--- config.mk ---
export PLATFORM = asap7
export DESIGN_NAME = m68040_bus_req_flat
export DESIGN_NICKNAME = d
export VERILOG_FILES = /design/src/rtl/m68040_bus_req_if.sv /design/src/rtl/m68040_bus_req.sv /design/src/flat_wrapper.sv
export SDC_FILE = /design/constraint.sdc
export NUM_CORES = 1
export LEC_CHECK = 0
export ABC_AREA = 0
export BUFFER_PORTS_ARGS = -buffer_cell BUFx2_ASAP7_75t_R
export CAP_MARGIN = 20
export CORE_AREA = 2 2 15.5 15.7
export CORNER = BC
export CTS_CLUSTER_SIZE = 14
export DETAILED_ROUTE_END_ITERATION = 16
export DIE_AREA = 0 0 17.5 17.7
export PLACE_DENSITY = 0.68
export REMOVE_ABC_BUFFERS = 1
export SLEW_MARGIN = 20
export SYNTH_ARGS = -nofsm -noshare
export SYNTH_HDL_FRONTEND = slang
export SYNTH_SLANG_ARGS = --single-unit
--- constraint.sdc ---
# times in ps, capacitances in fF
create_clock -name clk_i -period 512 [get_ports clk_i]
set_input_delay 102.4 -clock clk_i [delete_from_list [all_inputs] [get_ports clk_i]]
set_output_delay 102.4 -clock clk_i [all_outputs]
set_load 2 [all_outputs]
--- src/rtl/m68040_bus_req_if.sv ---
// Downstream request/write/read channel between the 68040 bus front-end and the
// request-to-Wishbone bridge.
interface m68040_bus_req_if #(
    parameter int unsigned LW = 3
);
    logic          req_valid;
    logic          req_ready;
    logic [31:0]   req_addr;
    logic [3:0]    req_mask;
    logic [LW-1:0] req_len;
    logic          req_we;
    logic          req_wrap;
    logic          write_valid;
    logic [31:0]   write_data;
    logic          read_valid;
    logic [31:0]   read_data;
    logic          read_ack;

    modport master (
        output req_valid, req_addr, req_mask, req_len, req_we, req_wrap,
        output write_valid, write_data, read_ack,
        input  req_ready, read_valid, read_data
    );

    modport slave (
        input  req_valid, req_addr, req_mask, req_len, req_we, req_wrap,
        input  write_valid, write_data, read_ack,
        output req_ready, read_valid, read_data
    );
endinterface

--- src/rtl/m68040_bus_req.sv ---
// 68040 bus slave front-end: converts each CPU bus cycle into one bridge request
// and returns TA_n once per data beat.
module m68040_bus_req #(
    parameter int unsigned LW = 3
) (
    input  logic        clk_i,
    input  logic        rst_ni,
    input  logic        ts_ni,
    input  logic        rw_i,
    input  logic [1:0]  siz_i,
    input  logic [1:0]  tt_i,
    input  logic [31:0] a_i,
    input  logic [31:0] d_i,
    output logic [31:0] d_o,
    output logic        d_oe_o,
    output logic        ta_no,
    m68040_bus_req_if.master bus
);

    localparam int unsigned AW = 32;
    localparam int unsigned DW = 32;
    localparam int unsigned MW = 4;

    typedef enum logic [2:0] {
        S_IDLE = 3'd0,
        S_REQ  = 3'd1,
        S_WR   = 3'd2,
        S_RD   = 3'd3,
        S_SPEC = 3'd4
    } state_t;

    typedef struct packed {
        logic [AW-1:0] addr;
        logic [MW-1:0] mask;
        logic [LW-1:0] len;
        logic          we;
        logic          wrap;
    } req_t;

    state_t        r_state, w_state_nxt;
    req_t          r_req, w_req_nxt, w_dec;
    logic          r_req_valid, w_req_valid_nxt;
    logic          r_write_valid, w_write_valid_nxt;
    logic [DW-1:0] r_write_data, w_write_data_nxt;
    logic          r_ta_n, w_ta_n_nxt;
    logic          r_d_oe, w_d_oe_nxt;
    logic [DW-1:0] r_d_o, w_d_o_nxt;
    logic [LW-1:0] r_beats, w_beats_nxt;
    logic          w_read_ack;
    logic          w_tt0_unused;

    // Only the special-cycle bit of TT matters to this slave
    assign w_tt0_unused = tt_i[0];

    // Bus-cycle decode from the CPU address/size lines
    always_comb begin
        w_dec      = '0;
        w_dec.addr = {a_i[AW-1:2], 2'b00};
        w_dec.we   = ~rw_i;
        w_dec.len  = LW'(1);
        case (siz_i)
            2'b00:   w_dec.mask = 4'b1111;
            2'b01:   w_dec.mask = 4'b1000 >> a_i[1:0];
            2'b10:   w_dec.mask = a_i[1] ? 4'b0011 : 4'b1100;
            default: begin
                w_dec.mask = 4'b1111;
                w_dec.len  = LW'(4);
                w_dec.wrap = 1'b1;
            end
        endcase
    end

    always_ff @(posedge clk_i or negedge rst_ni) begin
        if (!rst_ni) begin
            r_state       <= S_IDLE;
            r_req         <= '0;
            r_req_valid   <= 1'b0;
            r_write_valid <= 1'b0;
            r_write_data  <= '0;
            r_ta_n        <= 1'b1;
            r_d_oe        <= 1'b0;
            r_d_o         <= '0;
            r_beats       <= '0;
        end else begin
            r_state       <= w_state_nxt;
            r_req         <= w_req_nxt;
            r_req_valid   <= w_req_valid_nxt;
            r_write_valid <= w_write_valid_nxt;
            r_write_data  <= w_write_data_nxt;
            r_ta_n        <= w_ta_n_nxt;
            r_d_oe        <= w_d_oe_nxt;
            r_d_o         <= w_d_o_nxt;
            r_beats       <= w_beats_nxt;
        end
    end

    always_comb begin
        w_state_nxt       = r_state;
        w_req_nxt         = r_req;
        w_req_valid_nxt   = r_req_valid;
        w_write_valid_nxt = 1'b0;
        w_write_data_nxt  = r_write_data;
        w_ta_n_nxt        = r_ta_n;
        w_d_oe_nxt        = r_d_oe;
        w_d_o_nxt         = r_d_o;
        w_beats_nxt       = r_beats;
        w_read_ack        = 1'b0;

        case (r_state)
            S_IDLE: begin
                if (!ts_ni) begin
                    w_req_nxt = w_dec;
                    if (tt_i[1]) begin
                        w_state_nxt = S_SPEC;
                        w_ta_n_nxt  = 1'b0;
                        w_d_o_nxt   = '0;
                        w_d_oe_nxt  = rw_i;
                    end else begin
                        w_state_nxt     = S_REQ;
                        w_req_valid_nxt = 1'b1;
                    end
                end
            end
            S_REQ: begin
                if (r_req_valid && bus.req_ready) begin
                    w_req_valid_nxt = 1'b0;
                    w_beats_nxt     = r_req.len;
                    if (r_req.we) begin
                        w_state_nxt = S_WR;
                    end else begin
                        w_state_nxt = S_RD;
                        w_d_oe_nxt  = 1'b1;
                    end
                end
            end
            // Each write beat: assert TA, then capture D while TA is low
            S_WR: begin
                if (r_ta_n) begin
                    w_ta_n_nxt = 1'b0;
                end else begin
                    w_write_valid_nxt = 1'b1;
                    w_write_data_nxt  = d_i;
                    w_ta_n_nxt        = 1'b1;
                    w_beats_nxt       = r_beats - LW'(1);
                    if (r_beats == LW'(1)) w_state_nxt = S_IDLE;
                end
            end
            // Each read beat: pop one word when available, then release TA
            S_RD: begin
                if (r_ta_n) begin
                    if (bus.read_valid) begin
                        w_read_ack = 1'b1;
                        w_d_o_nxt  = bus.read_data;
                        w_ta_n_nxt = 1'b0;
                    end
                end else begin
                    w_ta_n_nxt  = 1'b1;
                    w_beats_nxt = r_beats - LW'(1);
                    if (r_beats == LW'(1)) begin
                        w_d_oe_nxt  = 1'b0;
                        w_state_nxt = S_IDLE;
                    end
                end
            end
            S_SPEC: begin
                w_ta_n_nxt  = 1'b1;
                w_d_oe_nxt  = 1'b0;
                w_state_nxt = S_IDLE;
            end
            default: begin
                w_state_nxt       = S_IDLE;
                w_req_nxt         = '0;
                w_req_valid_nxt   = 1'b0;
                w_write_data_nxt  = '0;
                w_ta_n_nxt        = 1'b1;
                w_d_oe_nxt        = 1'b0;
                w_d_o_nxt         = '0;
                w_beats_nxt       = '0;
            end
        endcase
    end

    assign d_o             = r_d_o;
    assign d_oe_o          = r_d_oe;
    assign ta_no           = r_ta_n;
    assign bus.req_valid   = r_req_valid;
    assign bus.req_addr    = r_req.addr;
    assign bus.req_mask    = r_req.mask;
    assign bus.req_len     = r_req.len;
    assign bus.req_we      = r_req.we;
    assign bus.req_wrap    = r_req.wrap;
    assign bus.write_valid = r_write_valid;
    assign bus.write_data  = r_write_data;
    assign bus.read_ack    = w_read_ack;

endmodule

--- src/flat_wrapper.sv ---
// flat-port wrapper written by rule: the top's interface ports become plain ports
module m68040_bus_req_flat 
#(
    parameter int unsigned LW = 3
)
  (clk_i, rst_ni, ts_ni, rw_i, siz_i, tt_i, a_i, d_i, d_o, d_oe_o, ta_no, bus_req_valid, bus_req_addr, bus_req_mask, bus_req_len, bus_req_we, bus_req_wrap, bus_write_valid, bus_write_data, bus_read_ack, bus_req_ready, bus_read_valid, bus_read_data);
  m68040_bus_req_if #(.LW(LW)) bus_i ();
  input  logic clk_i;
  input  logic rst_ni;
  input  logic ts_ni;
  input  logic rw_i;
  input  logic [1:0] siz_i;
  input  logic [1:0] tt_i;
  input  logic [31:0] a_i;
  input  logic [31:0] d_i;
  output logic [31:0] d_o;
  output logic d_oe_o;
  output logic ta_no;
  output wire logic [$bits(bus_i.req_valid)-1:0] bus_req_valid;
  output wire logic [$bits(bus_i.req_addr)-1:0] bus_req_addr;
  output wire logic [$bits(bus_i.req_mask)-1:0] bus_req_mask;
  output wire logic [$bits(bus_i.req_len)-1:0] bus_req_len;
  output wire logic [$bits(bus_i.req_we)-1:0] bus_req_we;
  output wire logic [$bits(bus_i.req_wrap)-1:0] bus_req_wrap;
  output wire logic [$bits(bus_i.write_valid)-1:0] bus_write_valid;
  output wire logic [$bits(bus_i.write_data)-1:0] bus_write_data;
  output wire logic [$bits(bus_i.read_ack)-1:0] bus_read_ack;
  input wire logic [$bits(bus_i.req_ready)-1:0] bus_req_ready;
  input wire logic [$bits(bus_i.read_valid)-1:0] bus_read_valid;
  input wire logic [$bits(bus_i.read_data)-1:0] bus_read_data;
  assign bus_req_valid = bus_i.req_valid;
  assign bus_req_addr = bus_i.req_addr;
  assign bus_req_mask = bus_i.req_mask;
  assign bus_req_len = bus_i.req_len;
  assign bus_req_we = bus_i.req_we;
  assign bus_req_wrap = bus_i.req_wrap;
  assign bus_write_valid = bus_i.write_valid;
  assign bus_write_data = bus_i.write_data;
  assign bus_read_ack = bus_i.read_ack;
  assign bus_i.req_ready = bus_req_ready;
  assign bus_i.read_valid = bus_read_valid;
  assign bus_i.read_data = bus_read_data;
  m68040_bus_req #(.LW(LW)) u_core (.clk_i(clk_i), .rst_ni(rst_ni), .ts_ni(ts_ni), .rw_i(rw_i), .siz_i(siz_i), .tt_i(tt_i), .a_i(a_i), .d_i(d_i), .d_o(d_o), .d_oe_o(d_oe_o), .ta_no(ta_no), .bus(bus_i));
endmodule
--- asap7_excerpts/config.mk ---
# Some lines of asap7/config.mk
# A value set with ?= is a default, which the design's own settings replace.
export DONT_USE_CELLS          = *x1p*_ASAP7* *xp*_ASAP7*
export DONT_USE_CELLS          += SDF* ICG*
export MIN_ROUTING_LAYER       ?= M2
export MIN_CLK_ROUTING_LAYER   ?= M4
export MAX_ROUTING_LAYER       ?= M7
--- asap7_excerpts/tech.lef ---
# Some lines of asap7/lef/asap7_tech_1x_201209.lef
LAYER M1
  TYPE ROUTING ;
  DIRECTION VERTICAL ;
  PITCH 0.036 ;
  WIDTH 0.018 ;
END M1
LAYER M2
  TYPE ROUTING ;
  DIRECTION HORIZONTAL ;
  WIDTH 0.018 ;
  PITCH 0.045 0.036 ;
END M2
LAYER M3
  TYPE ROUTING ;
  DIRECTION VERTICAL ;
  PITCH 0.036 ;
  WIDTH 0.018 ;
END M3
LAYER M4
  TYPE ROUTING ;
  DIRECTION HORIZONTAL ;
  PITCH 0.048 ;
  WIDTH 0.024 ;
END M4
LAYER M5
  TYPE ROUTING ;
  DIRECTION VERTICAL ;
  PITCH 0.048 ;
  WIDTH 0.024 ;
END M5
LAYER M6
  TYPE ROUTING ;
  DIRECTION HORIZONTAL ;
  PITCH 0.064 ;
  WIDTH 0.032 ;
END M6
LAYER M7
  TYPE ROUTING ;
  DIRECTION VERTICAL ;
  PITCH 0.064 ;
  WIDTH 0.032 ;
  TYPE ROUTING ;
  DIRECTION VERTICAL ;
END M7
# Some lines of asap7/lef/asap7sc7p5t_28_R_1x_220121a.lef
SITE asap7sc7p5t
  CLASS CORE ;
  SIZE 0.054 BY 0.270 ;
END asap7sc7p5t
--- asap7_excerpts/setRC.tcl ---
# Some lines of asap7/setRC.tcl
# kohm/um and fF/um, for estimates until the routed wires are extracted.
set_layer_rc -layer M2 -resistance 4.62311E-02 -capacitance 1.84542E-01
set_layer_rc -layer M3 -resistance 3.63251E-02 -capacitance 1.53955E-01
set_layer_rc -layer M4 -resistance 2.03083E-02 -capacitance 1.89434E-01
set_layer_rc -layer M5 -resistance 1.93005E-02 -capacitance 1.71593E-01
set_layer_rc -layer M6 -resistance 1.18619E-02 -capacitance 1.76146E-01
set_layer_rc -layer M7 -resistance 1.25311E-02 -capacitance 1.47030E-01
set_wire_rc -signal -resistance 3.23151E-02 -capacitance 1.73323E-01
set_wire_rc -clock -resistance 5.13971E-02 -capacitance 1.44549E-01
--- asap7_excerpts/cells.lib ---
/* Excerpt of the cell library that the flow read, with its values unchanged. Cells: for some kinds
   of gate, the type with the most instances after synthesis. It also covers part of the worst setup
   path after synthesis. Some of that path's arcs have their delay table, with only the index points
   near the path's slews and loads. All files have the units and conditions of the first. Other
   cells, attributes and tables are omitted. */
/* asap7/lib/NLDM/asap7sc7p5t_AO_RVT_FF_nldm_211120.lib.gz */
library (asap7sc7p5t_AO_RVT_FF_nldm_211120) {
  delay_model : table_lookup;
  capacitive_load_unit (1,ff);
  leakage_power_unit : "1pW";
  time_unit : "1ps";
  voltage_unit : "1V";
  nom_temperature : 0;
  nom_voltage : 0.77;
  operating_conditions (PVT_0P77V_0C) {
    process : 1;
    temperature : 0;
    voltage : 0.77;
  }
  cell (AO21x1_ASAP7_75t_R) {
    area : 0.08748;
    leakage_power () {
      value : 82.0151;
    }
    pin (Y) {
      direction : output;
      function : "(A1 * A2) + (B)";
      max_capacitance : 46.08;
    }
    pin (A1) {
      direction : input;
      capacitance : 0.620008;
    }
    pin (A2) {
      direction : input;
      capacitance : 0.634173;
    }
    pin (B) {
      direction : input;
      capacitance : 0.634463;
    }
  }
}
/* asap7/lib/NLDM/asap7sc7p5t_INVBUF_RVT_FF_nldm_220122.lib.gz */
library (asap7sc7p5t_INVBUF_RVT_FF_nldm_211120) {
  lu_table_template (delay_template_7x7_x1) {
    variable_1 : input_net_transition;
    variable_2 : total_output_net_capacitance;
  }
  cell (BUFx2_ASAP7_75t_R) {
    area : 0.0729;
    leakage_power () {
      value : 86.9786;
    }
    pin (Y) {
      direction : output;
      function : "A";
      max_capacitance : 92.16;
    }
    pin (A) {
      direction : input;
      capacitance : 0.577042;
    }
  }
  cell (BUFx3_ASAP7_75t_R) {
    area : 0.08748;
    pin (Y) {
      direction : output;
      function : "A";
      max_capacitance : 92.16;
      timing () {
        related_pin : "A";
        timing_sense : positive_unate;
        timing_type : combinational;
        cell_rise (delay_template_7x7_x1) {
          index_1 ("10, 20, 40, 80");
          index_2 ("5.76, 11.52, 23.04");
          values ( \
            "17.6644, 22.9715, 33.2555", \
            "20.3944, 25.6585, 35.9459", \
            "24.0605, 29.4169, 39.6587", \
            "28.8689, 34.2457, 44.549" \
          );
        }
      }
    }
    pin (A) {
      direction : input;
      capacitance : 0.693513;
    }
  }
  cell (INVx1_ASAP7_75t_R) {
    area : 0.04374;
    leakage_power () {
      value : 32.6162;
    }
    pin (Y) {
      direction : output;
      function : "!A";
      max_capacitance : 46.08;
    }
    pin (A) {
      direction : input;
      capacitance : 0.683716;
    }
  }
}
/* asap7/lib/NLDM/asap7sc7p5t_SIMPLE_RVT_FF_nldm_211120.lib.gz */
library (asap7sc7p5t_SIMPLE_RVT_FF_nldm_250407) {
  lu_table_template (delay_template_7x7) {
    variable_1 : input_net_transition;
    variable_2 : total_output_net_capacitance;
  }
  cell (AND3x1_ASAP7_75t_R) {
    area : 0.08748;
    cell_leakage_power : 64.4823;
    leakage_power () {
      value : 64.4823;
    }
    pin (Y) {
      direction : output;
      function : "(A * B * C)";
      max_capacitance : 46.08;
    }
    pin (A) {
      direction : input;
      capacitance : 0.653322;
    }
    pin (B) {
      direction : input;
      capacitance : 0.612447;
    }
    pin (C) {
      direction : input;
      capacitance : 0.645417;
    }
  }
  cell (AND4x1_ASAP7_75t_R) {
    area : 0.10206;
    pin (Y) {
      direction : output;
      function : "(A * B * C * D)";
      max_capacitance : 46.08;
      timing () {
        related_pin : "C";
        timing_sense : positive_unate;
        timing_type : combinational;
        cell_rise (delay_template_7x7) {
          index_1 ("5, 10");
          index_2 ("2.88, 5.76");
          values ( \
            "28.9572, 37.3467", \
            "29.7015, 38.0986" \
          );
        }
      }
    }
    pin (A) {
      direction : input;
      capacitance : 0.65759;
    }
    pin (B) {
      direction : input;
      capacitance : 0.613859;
    }
    pin (C) {
      direction : input;
      capacitance : 0.612111;
    }
    pin (D) {
      direction : input;
      capacitance : 0.630056;
    }
  }
}
/* asap7/lib/NLDM/asap7sc7p5t_SEQ_RVT_FF_nldm_220123.lib */
library (asap7sc7p5t_SEQ_RVT_FF_nldm_220123) {
  cell (DFFASRHQNx1_ASAP7_75t_R) {
    area : 0.37908;
    leakage_power () {
      value : 190.671;
    }
    pin (QN) {
      direction : output;
      function : "IQN";
      max_capacitance : 46.08;
    }
    pin (CLK) {
      direction : input;
      capacitance : 0.503152;
    }
    pin (D) {
      direction : input;
      capacitance : 0.623429;
    }
    pin (RESETN) {
      direction : input;
      capacitance : 0.802909;
    }
    pin (SETN) {
      direction : input;
      capacitance : 1.16446;
    }
    ff (IQN,IQNN) {
      clear : "!SETN";
      clocked_on : "CLK";
      next_state : "!D";
      preset : "!RESETN";
    }
  }
}
Cells and area after synthesis, for the excerpt's cell types
{"cell": "INVx1", "n": 115, "total_area_um2": 5.030}
{"cell": "DFFASRHQNx1", "n": 111, "total_area_um2": 42.078}
{"cell": "AND3x1", "n": 66, "total_area_um2": 5.774}
{"cell": "AO21x1", "n": 51, "total_area_um2": 4.461}
{"cell": "BUFx2", "n": 22, "total_area_um2": 1.604}
{"cell": "BUFx3", "n": 5, "total_area_um2": 0.437}
{"cell": "AND4x1", "n": 3, "total_area_um2": 0.306}
{"cell": "other types (25)", "n": 119, "total_area_um2": 13.589}
{"cell": "total", "n": 492, "total_area_um2": 73.279}

Cell delays on the worst setup path before layout
OpenSTA, ideal clock, no wires.
{"block": "synth_path_start", "kind": "input to output", "port_arrival_ps": 102.4}
{"cell": "AND4x1", "pins": "C->Y", "edges": "rise->rise", "input_transition_ps": 0.0, "output_load_fF": 3.18, "cell_delay_ps": 29.1, "out_arrival_ps": 131.5}
{"cell": "BUFx3", "pins": "A->Y", "edges": "rise->rise", "input_transition_ps": 25.3, "output_load_fF": 7.20, "cell_delay_ps": 22.7, "out_arrival_ps": 154.2}
{"block": "synth_capture", "arrival_time_ps": 154.2, "required_ps": 409.6, "path_slack_ps": 255.4}

==> flow_summary.toml <==
[run_status]
outcome = "complete, no violations"

[critical_path]
path_cells = "INVx1 > AND4x1 > BUFx3 > BUFx2"
cp_slowest_cell = "DFFASRHQNx1"
critPathTopFamily = "buffers and inverters"
worst-path-stages = 4
timing.critical_path.buf_inv = 3
cp_slowest_stage_delay_ps = 78
worst_setup_path_end_kind = "output port"
path_max_fanout = 33
worstPathRequired_ps = 410
worstPathArrival_ps = 263
critical_path.startpoint_type = "flip-flop"
setup.worst_path.class = "flip-flop to output port"
r2r_cells = 4

[die]
core_area_um2 = 182
die_y_um = 17.7
row_count = 50
initial_utilization_pct = 40.4
dieArea_um2 = 310
pin_count = 216
die_w_um = 17.5

[timing]
setup_viol = 0
maxSlewHeadroom_pct = 33.4
worstMarginPinSlew_ps = 213
fin_crit_sh_pct = 71.3
slew_viol_final = 0
fin_ws_ps = 147
fin_crit_ps = 365
hold_ws_ps = 38.4
fin_worst_skew_ps = 3.26
max_freq_ghz = 2.74
fin_tns_setup_ps = 0
rsz0062_at_grt = "no"
hold_viol = 0

[finish]
area_growth_pct = 30.6
stdcell_count = 902
fin_nets = 905
nFillCells = 967
drive_gt1_share_pct = 34.8
antenna_cells = 0
stdcell_area_um2 = 95.7
fin_util_pct = 52.7

[grt]
grt_usage_pct = 7.40
overflow = 0
grt_pass1_wl_um = 2960
grt_max_degree = 53
grt_pass1_vias = 5411

[synthesis]
ys_seq_area_share_pct = 57.4
synth_cells = 492
synth_area_leaders = "DFFASRHQNx1 57%, AND3x1 7.9%, INVx1 6.9%"
synth_compound_area_share_pct = 20.4
synthFlopType = "DFFASRHQNx1"
synth.top_cell.area_share_pct = 57.4
synthAdderAreaFrac_pct = 0
yosys.area_share.simple_pct = 11.4
synth.most_common_cell = "INVx1"
yosys-top-cells-count = "115 x INVx1, 111 x DFFASRHQNx1, 66 x AND3x1"
synth_top_area_cell = "DFFASRHQNx1"
async_reset_ff_share_pct = 100
synthXorXnorAreaFrac_pct = 0
syn_area_um2 = 73.3
synth_cell_type_count = 32
ys.warnings.count = 1
avgSynthCellArea_um2 = 0.149
synth_comb_area_leader = "compound AO/OA/AOI/OAI gates"
synth-seq-cells = 111

[place]
gp_congestion = 0.561
port_buffers = 211
preCtsSetupSlack_ps = 210
dpl.cell_count = 888
dp_hpwl_um = 1510
place_area_um2 = 94.3

[clock_network]
cts_tree = "done"
htreeDepth = 3
numCtsBuffers = 9
cts-resized-gates = 0
postCtsSetupBuffers = 0
cts.sinks = 111
ctsRootBufferMaster = "BUFx4"
insertion_delay_ps = 49
clkTransAtPathRegs_ps = 23
cts_hold_buf = 0
cts_buffer_depth = 2

[power]
switching_share_pct = 42.3
total_power_mw = 1.34
p_switching_uw = 569
p_comb_share_pct = 52.8
power.leakage_nw = 42.1
power.density_nw_per_um2 = 14000
p_int_uw = 775
pwr-share-seq_pct = 35.2
clkPwrFrac_pct = 12.0
peakVddDrop_mv = 3.63

[route]
wirelength_um = 1960
vias = 5827
dr.first_iter.drc_count = 158
drc = 0
firstDrtPassIters = 4
wl_per_cell_um = 2.17
antenna_left = 0
viasPerCell = 6.46

[hold_path]
hp-class = "flip-flop to flip-flop"
min_delay_path_depth = 1

[run]
drv_cap = 0
[placed cells by master, fill, tap and decap left out, drive strengths merged, types with 5 or more instances in the layout]
master and count:
AO22 34, AO32 6, OR3 6, TIEHI 111, DFFASRHQN 111, AND3 66, OA21 8, OAI21 5
INV 120, BUF 226, AO21 76, NAND2 7
[registers in the layout, indices dropped and copies added (netlist names)]
name,cells
u_core.d_oe_o,1
u_core.bus.req_len,2
u_core.bus.write_valid,1
u_core.bus.req_mask,4
u_core.bus.req_addr,30
u_core.bus.write_data,32
u_core.r_state,3
u_core.ta_no,1
u_core.r_beats,3
u_core.d_o,32
u_core.bus.req_we,1
u_core.bus.req_valid,1
[layer usage]
metal / wire, um / global-route usage [%] / share of wire, % / vias to the layer above
M1: - / - / - / 2107
M2: 662 / 15.2 / 34 / 3139
M3: 834 / 12.9 / 43 / 453
M4: 310 / 5.09 / 16 / 126
M5: 149 / 3.69 / 7.6 / 2
M6: 0 / 0 / 0 / 0
M7: 0 / 0 / 0 / -
[worst reg2reg max path, stage delays in order (launching register included)]
cell and delay (ps):
DFFASRHQNx1 81, AND3x1 95, AO32x1 39, AO21x2 36, AO22x1 34
[final timing paths]
kind	from	end	slack, ps
worst max-delay path	u_core.r_state[0]	bus_read_ack	147
worst min-delay path	u_core.bus.req_len[0]	u_core.bus.req_len[0]	38
worst max register to register	u_core.r_state[2]	u_core.d_o[3]	214
worst min register to register	u_core.bus.req_len[0]	u_core.bus.req_len[0]	38
max in group asynchronous	rst_ni	u_core.d_o[26]	370
min in group asynchronous	rst_ni	u_core.bus.req_mask[2]	55
[final cells by class]
class	count	area [um2]	area share, %
multi-input combinational	231	23.3	24.4
timing repair buffer	215	15.8	16.6
clock inverter	3	0.248	0.259
tie	114	4.99	5.21
clock buffer	11	1.17	1.22
sequential	111	42.1	44.0
inverter	117	5.16	5.39
tap	100	2.92	3.05
[cell families (layout without fill, tap and decap cells)]
| family | after synthesis | count (layout) |
|---|---|---|
| compound gates | 138 | 138 |
| simple gates | 93 | 93 |
| flops | 111 | 111 |
| buf+inv | 148 | 346 |
| other cells | 2 | 114 |
[power by group through the flow]
stage	logic, mW	registers (mW)	clock network, mW
6_report	0.710	0.473	0.162
5_1_grt	0.747	0.478	0.174
4_1_cts	0.715	0.473	0.165
3_5_place_dp	0.712	0.482	0
3_3_place_gp	0.698	0.480	0
2_1_floorplan	0.495	0.475	0
Note: power is estimated with default switching activity, not from simulation.
